File: config.mk
export PLATFORM = asap7
export DESIGN_NAME = branch_resolve_unit
export DESIGN_NICKNAME = d
export VERILOG_FILES = /design/src/rtl/branch_resolve_unit.sv
export SDC_FILE = /design/constraint.sdc
export NUM_CORES = 1
export LEC_CHECK = 0
export ABC_AREA = 1
export BUFFER_PORTS_ARGS = -buffer_cell BUFx2_ASAP7_75t_R
export CAP_MARGIN = 10
export CORE_MARGIN = 1.5
export CORE_UTILIZATION = 58
export CORNER = TC
export CTS_CLUSTER_DIAMETER = 50
export DETAILED_ROUTE_END_ITERATION = 7
export PLACE_DENSITY = 0.84
export RECOVER_POWER = 25
export SETUP_SLACK_MARGIN = 2.0
export SLEW_MARGIN = 20
export SYNTH_ARGS = -nofsm -noshare
export SYNTH_HDL_FRONTEND = slang
export SYNTH_SLANG_ARGS = --single-unit
File: constraint.sdc
# times in ps, capacitances in fF
create_clock -name clk -period 535 [get_ports clk]
set_input_delay 53.5 -clock clk [delete_from_list [all_inputs] [get_ports clk]]
set_output_delay 53.5 -clock clk [all_outputs]
set_load 2 [all_outputs]
File: src/rtl/branch_resolve_unit.sv
// Branch resolve stage: signed condition evaluation, next-PC and mispredict flag behind one
// registered valid/ready slot, plus saturating branch/mispredict statistics.
module branch_resolve_unit #(
  parameter int unsigned DATA_W = 32,
  parameter int unsigned ADDR_W = 32,
  parameter int unsigned CNT_W  = 16,
  parameter int unsigned PC_INC = 4
) (
  input  logic              clk,
  input  logic              rst,
  input  logic              in_valid,
  output logic              in_ready,
  input  logic [4:0]        in_op,
  input  logic [DATA_W-1:0] in_rs,
  input  logic [DATA_W-1:0] in_rt,
  input  logic [ADDR_W-1:0] in_pc,
  input  logic [ADDR_W-1:0] in_offset,
  input  logic              in_pred_taken,
  input  logic              flush,
  output logic              out_valid,
  input  logic              out_ready,
  output logic              out_branch,
  output logic              out_taken,
  output logic [ADDR_W-1:0] out_target,
  output logic              out_mispredict,
  output logic [CNT_W-1:0]  cnt_branches,
  output logic [CNT_W-1:0]  cnt_mispredicts
);

  localparam logic [4:0] OpBeq  = 5'b00110;
  localparam logic [4:0] OpBne  = 5'b00111;
  localparam logic [4:0] OpBlez = 5'b01000;
  localparam logic [4:0] OpBgtz = 5'b01001;
  localparam logic [4:0] OpBgez = 5'b01010;
  localparam logic [4:0] OpBltz = 5'b01011;

  localparam logic [ADDR_W-1:0] PcInc  = ADDR_W'(PC_INC);
  localparam logic [CNT_W-1:0]  CntMax = '1;
  localparam logic [CNT_W-1:0]  CntOne = CNT_W'(1);

  typedef enum logic [0:0] {StEmpty, StFull} state_e;

  state_e state_q, state_d;

  logic              xfer;
  logic              rs_neg, rs_zero;
  logic              dec_branch, dec_taken, dec_mispredict;
  logic [ADDR_W-1:0] seq_pc, dec_target;

  logic              branch_q, taken_q, mispredict_q;
  logic [ADDR_W-1:0] target_q;
  logic [CNT_W-1:0]  cnt_br_q, cnt_br_d;
  logic [CNT_W-1:0]  cnt_mp_q, cnt_mp_d;

  assign out_valid = (state_q == StFull);
  assign in_ready  = !flush && (!out_valid || out_ready);
  assign xfer      = in_valid && in_ready;

  // Zero compares use the sign bit directly rather than a full signed comparator.
  assign rs_neg  = in_rs[DATA_W-1];
  assign rs_zero = (in_rs == '0);

  always_comb begin
    dec_branch = 1'b0;
    dec_taken  = 1'b0;
    case (in_op)
      OpBeq: begin
        dec_branch = 1'b1;
        dec_taken  = (in_rs == in_rt);
      end
      OpBne: begin
        dec_branch = 1'b1;
        dec_taken  = (in_rs != in_rt);
      end
      OpBlez: begin
        dec_branch = 1'b1;
        dec_taken  = rs_neg || rs_zero;
      end
      OpBgtz: begin
        dec_branch = 1'b1;
        dec_taken  = !rs_neg && !rs_zero;
      end
      OpBgez: begin
        dec_branch = 1'b1;
        dec_taken  = !rs_neg;
      end
      OpBltz: begin
        dec_branch = 1'b1;
        dec_taken  = rs_neg;
      end
      default: begin
        dec_branch = 1'b0;
        dec_taken  = 1'b0;
      end
    endcase
  end

  assign seq_pc         = in_pc + PcInc;
  assign dec_target     = dec_taken ? (seq_pc + in_offset) : seq_pc;
  assign dec_mispredict = dec_branch && (dec_taken != in_pred_taken);

  always_comb begin
    state_d = state_q;
    case (state_q)
      StEmpty: if (xfer) state_d = StFull;
      StFull:  if (out_ready && !xfer) state_d = StEmpty;
    endcase
    // Flush wins over everything, including a consumer that is not ready.
    if (flush) state_d = StEmpty;
  end

  always_comb begin
    cnt_br_d = cnt_br_q;
    cnt_mp_d = cnt_mp_q;
    if (xfer && dec_branch) begin
      if (cnt_br_q != CntMax) cnt_br_d = cnt_br_q + CntOne;
      if (dec_mispredict && (cnt_mp_q != CntMax)) cnt_mp_d = cnt_mp_q + CntOne;
    end
  end

  always_ff @(posedge clk or posedge rst) begin
    if (rst) begin
      state_q <= StEmpty;
      cnt_br_q <= '0;
      cnt_mp_q <= '0;
    end else begin
      state_q <= state_d;
      cnt_br_q <= cnt_br_d;
      cnt_mp_q <= cnt_mp_d;
    end
  end

  // Result payload only loads on a transfer, so it stays stable across a stall.
  always_ff @(posedge clk or posedge rst) begin
    if (rst) begin
      branch_q     <= 1'b0;
      taken_q      <= 1'b0;
      mispredict_q <= 1'b0;
      target_q     <= '0;
    end else if (xfer) begin
      branch_q     <= dec_branch;
      taken_q      <= dec_taken;
      mispredict_q <= dec_mispredict;
      target_q     <= dec_target;
    end
  end

  assign out_branch      = branch_q;
  assign out_taken       = taken_q;
  assign out_mispredict  = mispredict_q;
  assign out_target      = target_q;
  assign cnt_branches    = cnt_br_q;
  assign cnt_mispredicts = cnt_mp_q;

endmodule

# Yosys cells after proc, flatten, opt, wreduce, memory -nomap -nowiden
# Cells that the tools add are included.
[word_totals]
input_bits = 139
output_inout_bits = 69
elab_cells = 48
rom_bits = 0
memories = 0
regBits = 68
mem_bits_rw = 0
latchBits = 0
[classes]
muxes = 7
bitwise = 1
reduce_logical = 18
mul = 0
n_shift = 0
addsub = 4
n_div = 0
magnitude_cmp = 0
n_eq_ne = 11
[op_table]
columns = ["operator", "count"]
rows = [
  ["adder 16 x 1 -> 16 bit (second input constant)", 2],
  ["adder 32 x 3 -> 32 bit (second input constant)", 1],
  ["adder 32 bit", 1],
  ["equality test 32 bit", 1],
  ["logical NOT 32 bit", 1],
  ["two-way mux 32 bit", 1],
  ["inequality test 16 bit (second input constant)", 2],
  ["inequality test 32 bit", 1],
  ["equality test 5 x 4 -> 1 bit (second input constant)", 4],
  ["equality test 5 x 3 -> 1 bit (second input constant)", 2],
  ["logical AND 1 bit", 7],
  ["one-hot mux 1 bit (6 select lines)", 1],
  ["OR reduction 6 bit", 1],
  ["logical NOT 1 bit", 5],
  ["two-way mux 1 bit", 4],
  ["AND reduction 2 bit", 2],
  ["logical OR 1 bit", 2],
  ["one-hot mux 1 bit (2 select lines)", 1],
  ["inequality test 1 bit", 1],
  ["inverter 1 bit", 1],
]

# Longest topological paths before layout
# Gate-level depths: netlist of run 1.
[logic_depth]
ltp_word = 9
mapped_depth = 19
mapped_depth_nobuf = 18

# Worst setup path after synthesis of run 1
# No wires, ideal clock.
[synth_path]
path_type = "reg2reg"
startpoint = "register cnt_mp_q[0] (netlist: cnt_mispredicts[0])"
endpoint = "register cnt_mp_q[8] (netlist: cnt_mispredicts[8])"
path_slack_ps = 90.3
stages_incl_launch_ff = 17
t_required_ps = 512.3
period_less_slack_ps = 444.7
arrival_time_ps = 422.0
path_cell_list = "DFFASRHQNx1 > NOR2x1 > NAND2x1 > NOR2x1 > AND2x4 > NAND2x1 > NOR2x2 > AND3x2 > AND3x1 > NAND2x1 > OR3x1 > NOR2x2 > NAND2x2 > NAND2x2 > BUFx6f > NAND2x1 > NAND2x2"
[synth_via]
elab_chain_cells = 3
elab_cells_between_ends = 4
[synth_rtl]
columns = ["item", "line", "text"]
rows = [
  ["from (decl)", "53", "logic [CNT_W-1:0] cnt_mp_q, cnt_mp_d;"],
  ["from (signal assigned)", "129", "cnt_mp_q <= cnt_mp_d;"],
  ["branches (longest 3 deep; another with adder 16 x 1 -> 16 bit)", "n/a", ""],
]
# Parallel ways; which one is timed is not known.
# A chain may end at the register's enable or synchronous reset.

# Worst setup path after layout of run 1
[layout_path]
startpoint = "register cnt_mp_q[0] (netlist: cnt_mispredicts[0])"
endpoint = "register cnt_mp_q[6] (netlist: cnt_mispredicts[6])"
# Same word-level chain as after synthesis.

==> results of run 1 <==
==> power by group through the flow <==
stage          logic (mW)  registers [mW]  clock network, mW
2_1_floorplan       0.222           0.159                  0
3_3_place_gp        0.290           0.160                  0
3_5_place_dp        0.293           0.160                  0
4_1_cts             0.294           0.157              0.112
5_1_grt             0.307           0.158              0.116
6_report            0.292           0.157              0.111
==> final cells by class <==
class | instances | area, um2 | share of cell area (%)
Tie cell | 68 | 2.974 | 1.916
Timing Repair Buffer | 215 | 15.78 | 10.16
Inverter | 189 | 8.442 | 5.437
Clock inverter | 2 | 0.1750 | 0.1127
Tap cell | 110 | 3.208 | 2.066
Sequential cell | 68 | 25.78 | 16.60
Multi-Input combinational cell | 856 | 97.26 | 62.64
Clock buffer | 14 | 1.648 | 1.061
==> critical path, cell delays in order, from the launching register on <==
cell and delay [ps]:
DFFASRHQNx1 77, NOR2x1 24, NAND2x1 17, NOR2x1 18, AND2x4 24, NAND2x1 15
NOR2x2 17, AND3x2 36, AND3x1 33, NAND2x1 19, OR3x1 42, NOR2x2 18
NAND2x2 13, NAND2x2 43, NAND2x1 26, NAND2x2 14
==> per-stage QoR <==
| stage | utilization, % | cell area (um2) |
|---|---|---|
| 2_1_floorplan | - | 136.1 |
| 3_3_place_gp | 68.35 | 153.5 |
| 3_5_place_dp | 68.35 | 153.5 |
| 4_1_cts | 69.16 | 155.3 |
| 5_1_grt | 69.15 | 155.3 |
| 6_report | 69.15 | 155.3 |
==> synthesized netlist by cell type (all sizes together) <==
master	count	area share, %
AO22	6	0.59
NOR3	10	1.2
OAI22	3	0.33
XOR2	84	10
OR3	7	0.46
NAND3	38	4.9
BUF	19	1.2
FA	1	0.15
XNOR2	28	3.4
AO21	51	3.4
TIEHI	1	0.033
OR4	19	1.5
AND4	2	0.15
MAJ	7	0.69
DFFASRHQN	68	19
OA21	35	2.7
NOR2	157	11
OA22	4	0.44
AOI21	75	6.6
AND2	24	1.6
INV	189	6.3
OAI21	80	7.0
OR2	3	0.20
NAND2	203	15
AOI22	3	0.33
OR5	1	0.088
OA211	1	0.088
AND3	14	0.93
==> sequential cells by signal, summed over array words and instances, names as in the netlist <==
register         cells
cnt_branches        16
cnt_mispredicts     16
out_branch           1
out_mispredict       1
out_taken            1
out_target          32
out_valid            1
==> cells by family (layout without fill, tap and decap cells) <==
| logic type | count (synthesis) | count (layout) | synth area share (%) |
|---|---|---|---|
| AOI/OAI and AO/OA | 258 | 258 | 21.40 |
| xor gates and xnor gates | 112 | 112 | 13.55 |
| adders and majority gates | 8 | 8 | 0.8432 |
| buffers and inverters | 208 | 420 | 7.556 |
| DFF | 68 | 68 | 19.36 |
| other | 1 | 68 | 0.03285 |
| and+or+nand+nor | 478 | 478 | 37.26 |
==> per-layer routing <==
metal	GRT usage [%]	vias to the layer above	share of wire, %
M4	2.404	151	10
M7	0	-	0
M3	20.26	567	45
M6	0	4	0
M1	-	4056	-
M5	3.624	4	6.5
M2	25.56	5412	38
==> path summary, 6_finish.rpt <==
check,from,endpoint,cells past startpoint
setup / recovery,cnt_mispredicts[0],cnt_mispredicts[6],15
hold / removal,flush,out_valid,3
setup reg to reg,cnt_mispredicts[0],cnt_mispredicts[6],15
hold reg to reg,out_target[21],out_target[21],1
max in group asynchronous,rst,out_target[14],3
min in group asynchronous,rst,cnt_branches[3],2
==> impl_metrics.toml, run 1 <==
[setup_path]
crit_type = "flop to flop"
worst_setup_path_start_kind = "flop"
ff2ff_setup_slack_ps = 74
required_ps = 579
end_kind = "flop"
path_max_fanout = 15
cp.arrival_ps = 505

[die]
io_pins = 208
die_w_um = 18.15
die_h_um = 18.15
coreArea_um2 = 224.5
rows = 55
initial_core_util_pct = 59.30
die_area_um2 = 329.5

[final_layout]
area_growth_pct = 16.61
final_cell_mix = "210 x BUFx2, 177 x INVx1, 164 x NAND2x1"
antenna_cells = 0
nNetsFinal = 1547
layout_commonest_cell = "BUFx2"
stdcell_count = 1522
fillers = 1305
drive_gt1_share_pct = 34.63

[yosys]
synth_cell_types = 40
yosysSeqAreaShare_pct = 19.36
yosys_warnings = 1
synthCells = 1133
syn-cell-area_um2 = 133.1
synth_seq_cells = 68
syn_area_per_cell_um2 = 0.1175

[drt]
initialDrtViolationCount = 107
routed_wl_mm = 2.927
drt-pass1-iter-count = 4
drcViolationCount = 0
wl_m2_mm = 1.114
vias = 10190
via_per_inst = 6.698
drtAntennaViolNets = 0
wl_m3_mm = 1.323
avgRoutedWirePerCell_um = 1.923
route.m4.wl_um = 298

[global_routing]
grt_max_degree = 43
grt_pass1_vias = 9641
grt_pass1_wl_mm = 4.560
grt_use_total_pct = 10.60
overflow = 0

[sta]
grt_setup_unrepaired = "false"
slew_viol_final = 0
final.setup.tns_ps = 0
worst_hold_slack_ps = 10.75
period_needed_ps = 460.7
fin_worst_skew_ps = 4.763
clock.fmax_ghz = 2.171
slew-limit-headroom_pct = 28.28
layout_setup_ws_ps = 74.35
worstMarginPinSlew_ps = 229.5
final-setup-viol-count = 0
hold_viol = 0
fin_crit_sh_pct = 86.10

[clock_tree]
postCtsHoldBufs = 0
cts_tree = "built"
cts_setup_buffers = 0
cts.path.max_buffers = 2
cts_root_buf = "BUFx4"
cts_sinks = 68
cts_buffers = 9
ctsResizeCount = 0
path_clk_slew_ps = 23
clock_latency_ps = 63
h-tree-depth = 3

[place]
port_buffers = 207
placed_cells = 1506
detailedPlace.worstSlack_ps = 38.33
place_hpwl_mm = 2.615
gp_congestion = 0.6221

[power_and_ir_drop]
seqPwrFrac_pct = 28.0
leakage_nw = 110.4
clockPowerShare_pct = 19.9
combPwrFrac_pct = 52.2
switching_power_mw = 0.2316
powerDensity_nw_per_um2 = 3609
swShare_pct = 41.32
max-vdd-ir-drop_mv = 3.107
p_total_mw = 0.5604
power.internal_mw = 0.3287

[flow_run]
drv_cap = 0

[status]
status = "finished clean"

[hold_path]
hp-class = "primary input to flop"
Power figures use the tool's default switching activity.
==> inputs of run 2 (changes only) <==
- BUFFER_PORTS_ARGS: -buffer_cell BUFx2_ASAP7_75t_R -> default
- CORE_UTILIZATION: 58 -> 63
- DONT_BUFFER_PORTS: default -> 1
- PLACE_DENSITY: 0.84 -> 0.81
==> impl_metrics.toml, run 2 (synthesis results as in run 1) <==
[sta]
clock.fmax_ghz = 2.171
worstMarginPinSlew_ps = 334.6
hold_viol = 0
slew_viol_final = 37
final-setup-viol-count = 0
period_needed_ps = 460.7
grt_setup_unrepaired = "false"
final.setup.tns_ps = 0
worst_hold_slack_ps = 9.542
slew-limit-headroom_pct = -4.554
fin_worst_skew_ps = 5.115
fin_crit_sh_pct = 86.10

[setup_path]
crit_buf_inv = 0
path_depth = 15
path_cells = "NOR2x1 -> NAND2x1 -> NOR2x1 -> AND2x4 -> NAND2x1 -> NOR2x2 -> AND3x2 -> AND3x1 -> NAND2x1 -> OR3x1 -> NOR2x2 -> NAND2x2 -> NAND2x2 -> NAND2x1 -> NAND2x2"
slowest_stage = "DFFASRHQNx1"
cp_top_family = "simple AND/OR/NAND/NOR gates"
crit_top_cell = "NAND2x1"
crit_type = "flop to flop"
cp_slowest_stage_delay_ps = 78
r2r_cells = 15
worst_setup_path_start_kind = "flop"
end_kind = "flop"
required_ps = 581
cp.arrival_ps = 507
path_max_fanout = 15

[power_and_ir_drop]
combPwrFrac_pct = 48.0
powerDensity_nw_per_um2 = 3600
p_total_mw = 0.5053
power.internal_mw = 0.2804
seqPwrFrac_pct = 31.0
leakage_nw = 94.38
swShare_pct = 44.48
switching_power_mw = 0.2248
clockPowerShare_pct = 21.0
max-vdd-ir-drop_mv = 1.596

[status]
violations = "max-slew violations"
status = "complete, but fails checks"

[place]
gp_congestion = 0.6175
place_hpwl_mm = 2.481
port_buffers = 0
place_area_um2 = 138.3

[global_routing]
grt_util_m4_pct = 5.460
grt_util_m3_pct = 22.19
grtUsagem2_pct = 23.53
grt_use_total_pct = 11.26
overflow = 0
grt_pass1_vias = 8954
grt_pass1_wl_mm = 4.456
grt_most_used_layer = "M2"
grt_max_degree = 42

[clock_tree]
cts_sinks = 68
cts_tree = "built"
cts_setup_buffers = 0
cts_buffers = 9
path_clk_slew_ps = 28
cts.path.max_buffers = 2
clock_latency_ps = 66
ctsResizeCount = 0
h-tree-depth = 3
postCtsHoldBufs = 3
cts_root_buf = "BUFx4"

[flow_run]
drv_cap = 0

[final_layout]
largest_reg_flops = 32
nNetsFinal = 1343
design_area_um2 = 140.4
area_growth_pct = 5.431
antenna_cells = 0
drive_gt1_share_pct = 23.59
final_cell_mix = "177 x INVx1, 164 x NAND2x1, 136 x NOR2x1"
fillers = 1188
layout_commonest_cell = "INVx1"

[die]
initial_core_util_pct = 64.29
rows = 53
die_area_um2 = 307.5
die_h_um = 17.54
die_w_um = 17.54
io_pins = 208
coreArea_um2 = 207.1

[drt]
initialDrtViolationCount = 130
drcViolationCount = 0
avgRoutedWirePerCell_um = 2.176
routed_wl_mm = 2.859
via_per_inst = 7.129
vias = 9367
drt-pass1-iter-count = 4
drtAntennaViolNets = 0

[hold_path]
hp-class = "primary input to flop"
hold_depth = 3
==> run 2: worst register-to-register path, stage delays in order, from the launching register on <==
cell and delay [ps]:
DFFASRHQNx1 78, NOR2x1 24, NAND2x1 17, NOR2x1 18, AND2x4 24, NAND2x1 15
NOR2x2 17, AND3x2 35, AND3x1 32, NAND2x1 19, OR3x1 42, NOR2x2 18
NAND2x2 14, NAND2x2 45, NAND2x1 30, NAND2x2 15
==> run 2: stage by stage <==
stage / cells / setup slack [ps] / util [%]
after floorplan: 1200 / 90.26 / -
after global placement: 1295 / 76.80 / 66.79
after detailed placement: 1295 / 70.26 / 66.79
after CTS: 1314 / 75.26 / 67.80
after global routing: 1314 / 54.11 / 67.78
final: 1314 / 74.35 / 67.78
==> run 2: final timing paths <==
kind / start / end / slack (ps)
worst max-delay path: cnt_mispredicts[0] / cnt_mispredicts[8] / 74
worst min-delay path: in_pc[6] / out_target[6] / 10
worst max register to register: cnt_mispredicts[0] / cnt_mispredicts[8] / 74
worst min register to register: out_target[21] / out_target[21] / 55
max in group asynchronous: rst / cnt_mispredicts[9] / 309
min in group asynchronous: rst / cnt_branches[11] / 50
==> run 2: layer usage <==
layer / up-vias / part of all wire [%] / wire length (um)
M1: 3648 / - / -
M2: 4990 / 33 / 957
M3: 586 / 46 / 1305
M4: 143 / 13 / 381
M5: 0 / 7.5 / 215
M6: 0 / 0 / 0
M7: - / 0 / 0
==> run 2: power groups by stage <==
stage                     Sequential [mW]  Clock [mW]  Combinational, mW
after floorplan                     0.159           0              0.222
after global placement              0.160           0              0.241
after detailed placement            0.160           0              0.243
after CTS                           0.157       0.107              0.244
after global routing                0.158       0.112              0.255
final                               0.157       0.106              0.242
==> run 2: layout make-up <==
type                            count  area (um2)  share of cell area, %
Sequential cell                    68       25.78                  18.36
Tap cell                          106       3.091                  2.202
Clock inverter                      7      0.9477                 0.6751
Tie cell                           68       2.974                  2.119
Clock buffer                        9      0.9185                 0.6543
Timing Repair Buffer               11      0.9623                 0.6855
Multi-Input combinational cell    856       97.26                  69.29
Inverter                          189       8.442                  6.014
==> inputs of run 3 (changes only) <==
- ABC_AREA: 1 -> 0
==> impl_metrics.toml, run 3 <==
[status]
status = "finished clean"

[die]
initial_core_util_pct = 63.60
io_pins = 208
coreArea_um2 = 198.6
die_h_um = 17.16
die_w_um = 17.16
rows = 52
die_area_um2 = 294.5

[setup_path]
crit_path_end = "cnt_branches[10]"
required_ps = 583
crit_top_cell = "OR3x1"
slowest_stage = "DFFASRHQNx1"
end_kind = "flop"
reg2reg_from = "out_valid"
timing.rr.end = "cnt_branches[10]"
crit_type = "flop to flop"
crit_start = "out_valid"
ff2ff_setup_slack_ps = 67
path_max_fanout = 8
cp_slowest_stage_delay_ps = 64
r2r_cells = 11
cp.arrival_ps = 516
worst_setup_path_start_kind = "flop"
path_cells = "NOR2x1 -> NOR2x1 -> AND2x2 -> OA211x2 -> OAI21x1 -> OR3x1 -> OR4x1 -> OR3x1 -> OR3x1 -> OR2x2 -> XNOR2x2"

[yosys]
synth_common_cells = "144 x INVx1, 92 x XNOR2x2, 72 x AND2x2"
synth_top_cell_by_area = "DFFASRHQNx1"
yosysMostFrequentCell = "INVx1"
synth_cell_types = 47
async_flop_share_pct = 100.0
yosysSeqAreaShare_pct = 20.40
yosys_warnings = 1
synth.area.top_cells = "DFFASRHQNx1 20%, XNOR2x2 12%, AND2x2 5.0%"
syn_area_per_cell_um2 = 0.1239
synthCells = 1020
synth_seq_cells = 68
synth_ff_type = "DFFASRHQNx1"
syn-cell-area_um2 = 126.3
yosys.area.top_type_share_pct = 20.40

[drt]
via_per_inst = 8.046
drcViolationCount = 0
vias = 9470
drt-pass1-iter-count = 3
avgRoutedWirePerCell_um = 2.376
drtAntennaViolNets = 0
routed_wl_mm = 2.796
initialDrtViolationCount = 282

[power_and_ir_drop]
swShare_pct = 36.40
max-vdd-ir-drop_mv = 1.567
power.internal_mw = 0.3186
clockPowerShare_pct = 23.7
seqPwrFrac_pct = 31.7
switching_power_mw = 0.1824
powerDensity_nw_per_um2 = 3794
combPwrFrac_pct = 44.6
leakage_nw = 92.06

[place]
place_area_um2 = 129.9
place_hpwl_mm = 2.327
gp_congestion = 0.5796
port_buffers = 0

[global_routing]
grt_max_degree = 47
grt_pass1_wl_mm = 4.362
overflow = 0
grt_use_total_pct = 11.08
grt_pass1_vias = 8327

[clock_tree]
cts.path.max_buffers = 2
cts_tree = "built"
cts_root_buf = "BUFx4"
cts_setup_buffers = 0
cts_buffers = 9
path_clk_slew_ps = 22
h-tree-depth = 3
clock_latency_ps = 63
cts_sinks = 68

[sta]
final.setup.tns_ps = 0
final-setup-viol-count = 0
slew-limit-headroom_pct = 22.44
worst_hold_slack_ps = 8.821
grt_setup_unrepaired = "false"
clock.fmax_ghz = 2.135
hold_viol = 0
period_needed_ps = 468.3
slew_viol_final = 0
fin_worst_skew_ps = 4.306
fin_crit_sh_pct = 87.53
worstMarginPinSlew_ps = 248.2

[final_layout]
antenna_cells = 0
largest_reg_flops = 32
area_growth_pct = 4.547
design_area_um2 = 132.1
final_cell_mix = "144 x INVx1, 92 x XNOR2x2, 72 x AND2x2"
drive_gt1_share_pct = 34.20
layout_commonest_cell = "INVx1"
nNetsFinal = 1208

[hold_path]
hp-class = "primary input to flop"

[flow_run]
drv_cap = 0
run 3: critical path, delay by kind of cell, from the launching register on:
family	cells	cell delay, ps
xor gates and xnor gates	1	29
AOI/OAI and AO/OA	2	52
and+or+nand+nor	8	306
DFF	1	64
run 3: logic make-up after synthesis:
family	after synthesis	share of synthesized area (%)
AND/OR/NAND/NOR	373	28.75
AO/OA/AOI/OAI	237	24.24
buffers and inverters	192	8.032
XOR/XNOR	130	16.51
flip-flops	68	20.40
adder cells (fa/ha/maj)	19	2.031
other	1	0.03462
run 3: routing by layer:
metal | routed length [um] | vias to the layer above | global-route usage (%) | share of wire (%)
M7 | 0 | - | 0 | 0
M1 | - | 3607 | - | -
M6 | 0 | 0 | 0 | 0
M4 | 366 | 150 | 3.595 | 13
M3 | 1208 | 647 | 19.68 | 43
M5 | 194 | 2 | 4.735 | 6.9
M2 | 1026 | 5064 | 26.56 | 37
run 3: repair_timing:
action,4_1_cts,5_1_grt
hold buffers,3,0
hold endpoints to repair,23,0
gates resized for setup,0,0
run 3: how the worst min path moves through the flow:
stage / startpoint / to / slack [ps] / cells past startpoint
after floorplan: out_mispredict / out_mispredict / 55 / 1
after global placement: out_mispredict / out_mispredict / 56 / 1
after detailed placement: out_mispredict / out_mispredict / 58 / 1
after CTS: in_valid / out_target[0] / 8 / 2
after global routing: in_valid / out_target[0] / 5 / 2
final: in_valid / out_target[0] / 9 / 2
run 3: final cells by class:
class	count	area (um2)
Multi-Input combinational cell	759	90.37
Fill cell	1089	66.56
Sequential cell	68	25.78
Inverter	144	6.299
Tap cell	104	3.033
Tie cell	68	2.974
Clock buffer	13	1.706
Timing Repair Buffer	18	1.633
Clock inverter	3	0.2916
run 3: power by group through the flow:
stage,Clock [mW],Combinational [mW],Sequential (mW)
4_1_cts,0.119,0.224,0.159
3_5_place_dp,0,0.223,0.163
2_1_floorplan,0,0.212,0.161
5_1_grt,0.125,0.234,0.161
3_3_place_gp,0,0.221,0.162
6_report,0.119,0.223,0.159
run 3: stage by stage:
stage	total power [mW]	util, %	std cells	setup WS, ps
final	0.5011	66.49	1177	66.72
after floorplan	0.3726	-	1087	43.42
after global placement	0.3836	65.39	1158	18.39
after detailed placement	0.3858	65.39	1158	12.29
after global routing	0.5192	66.49	1177	50.28
after CTS	0.5028	66.51	1177	66.51
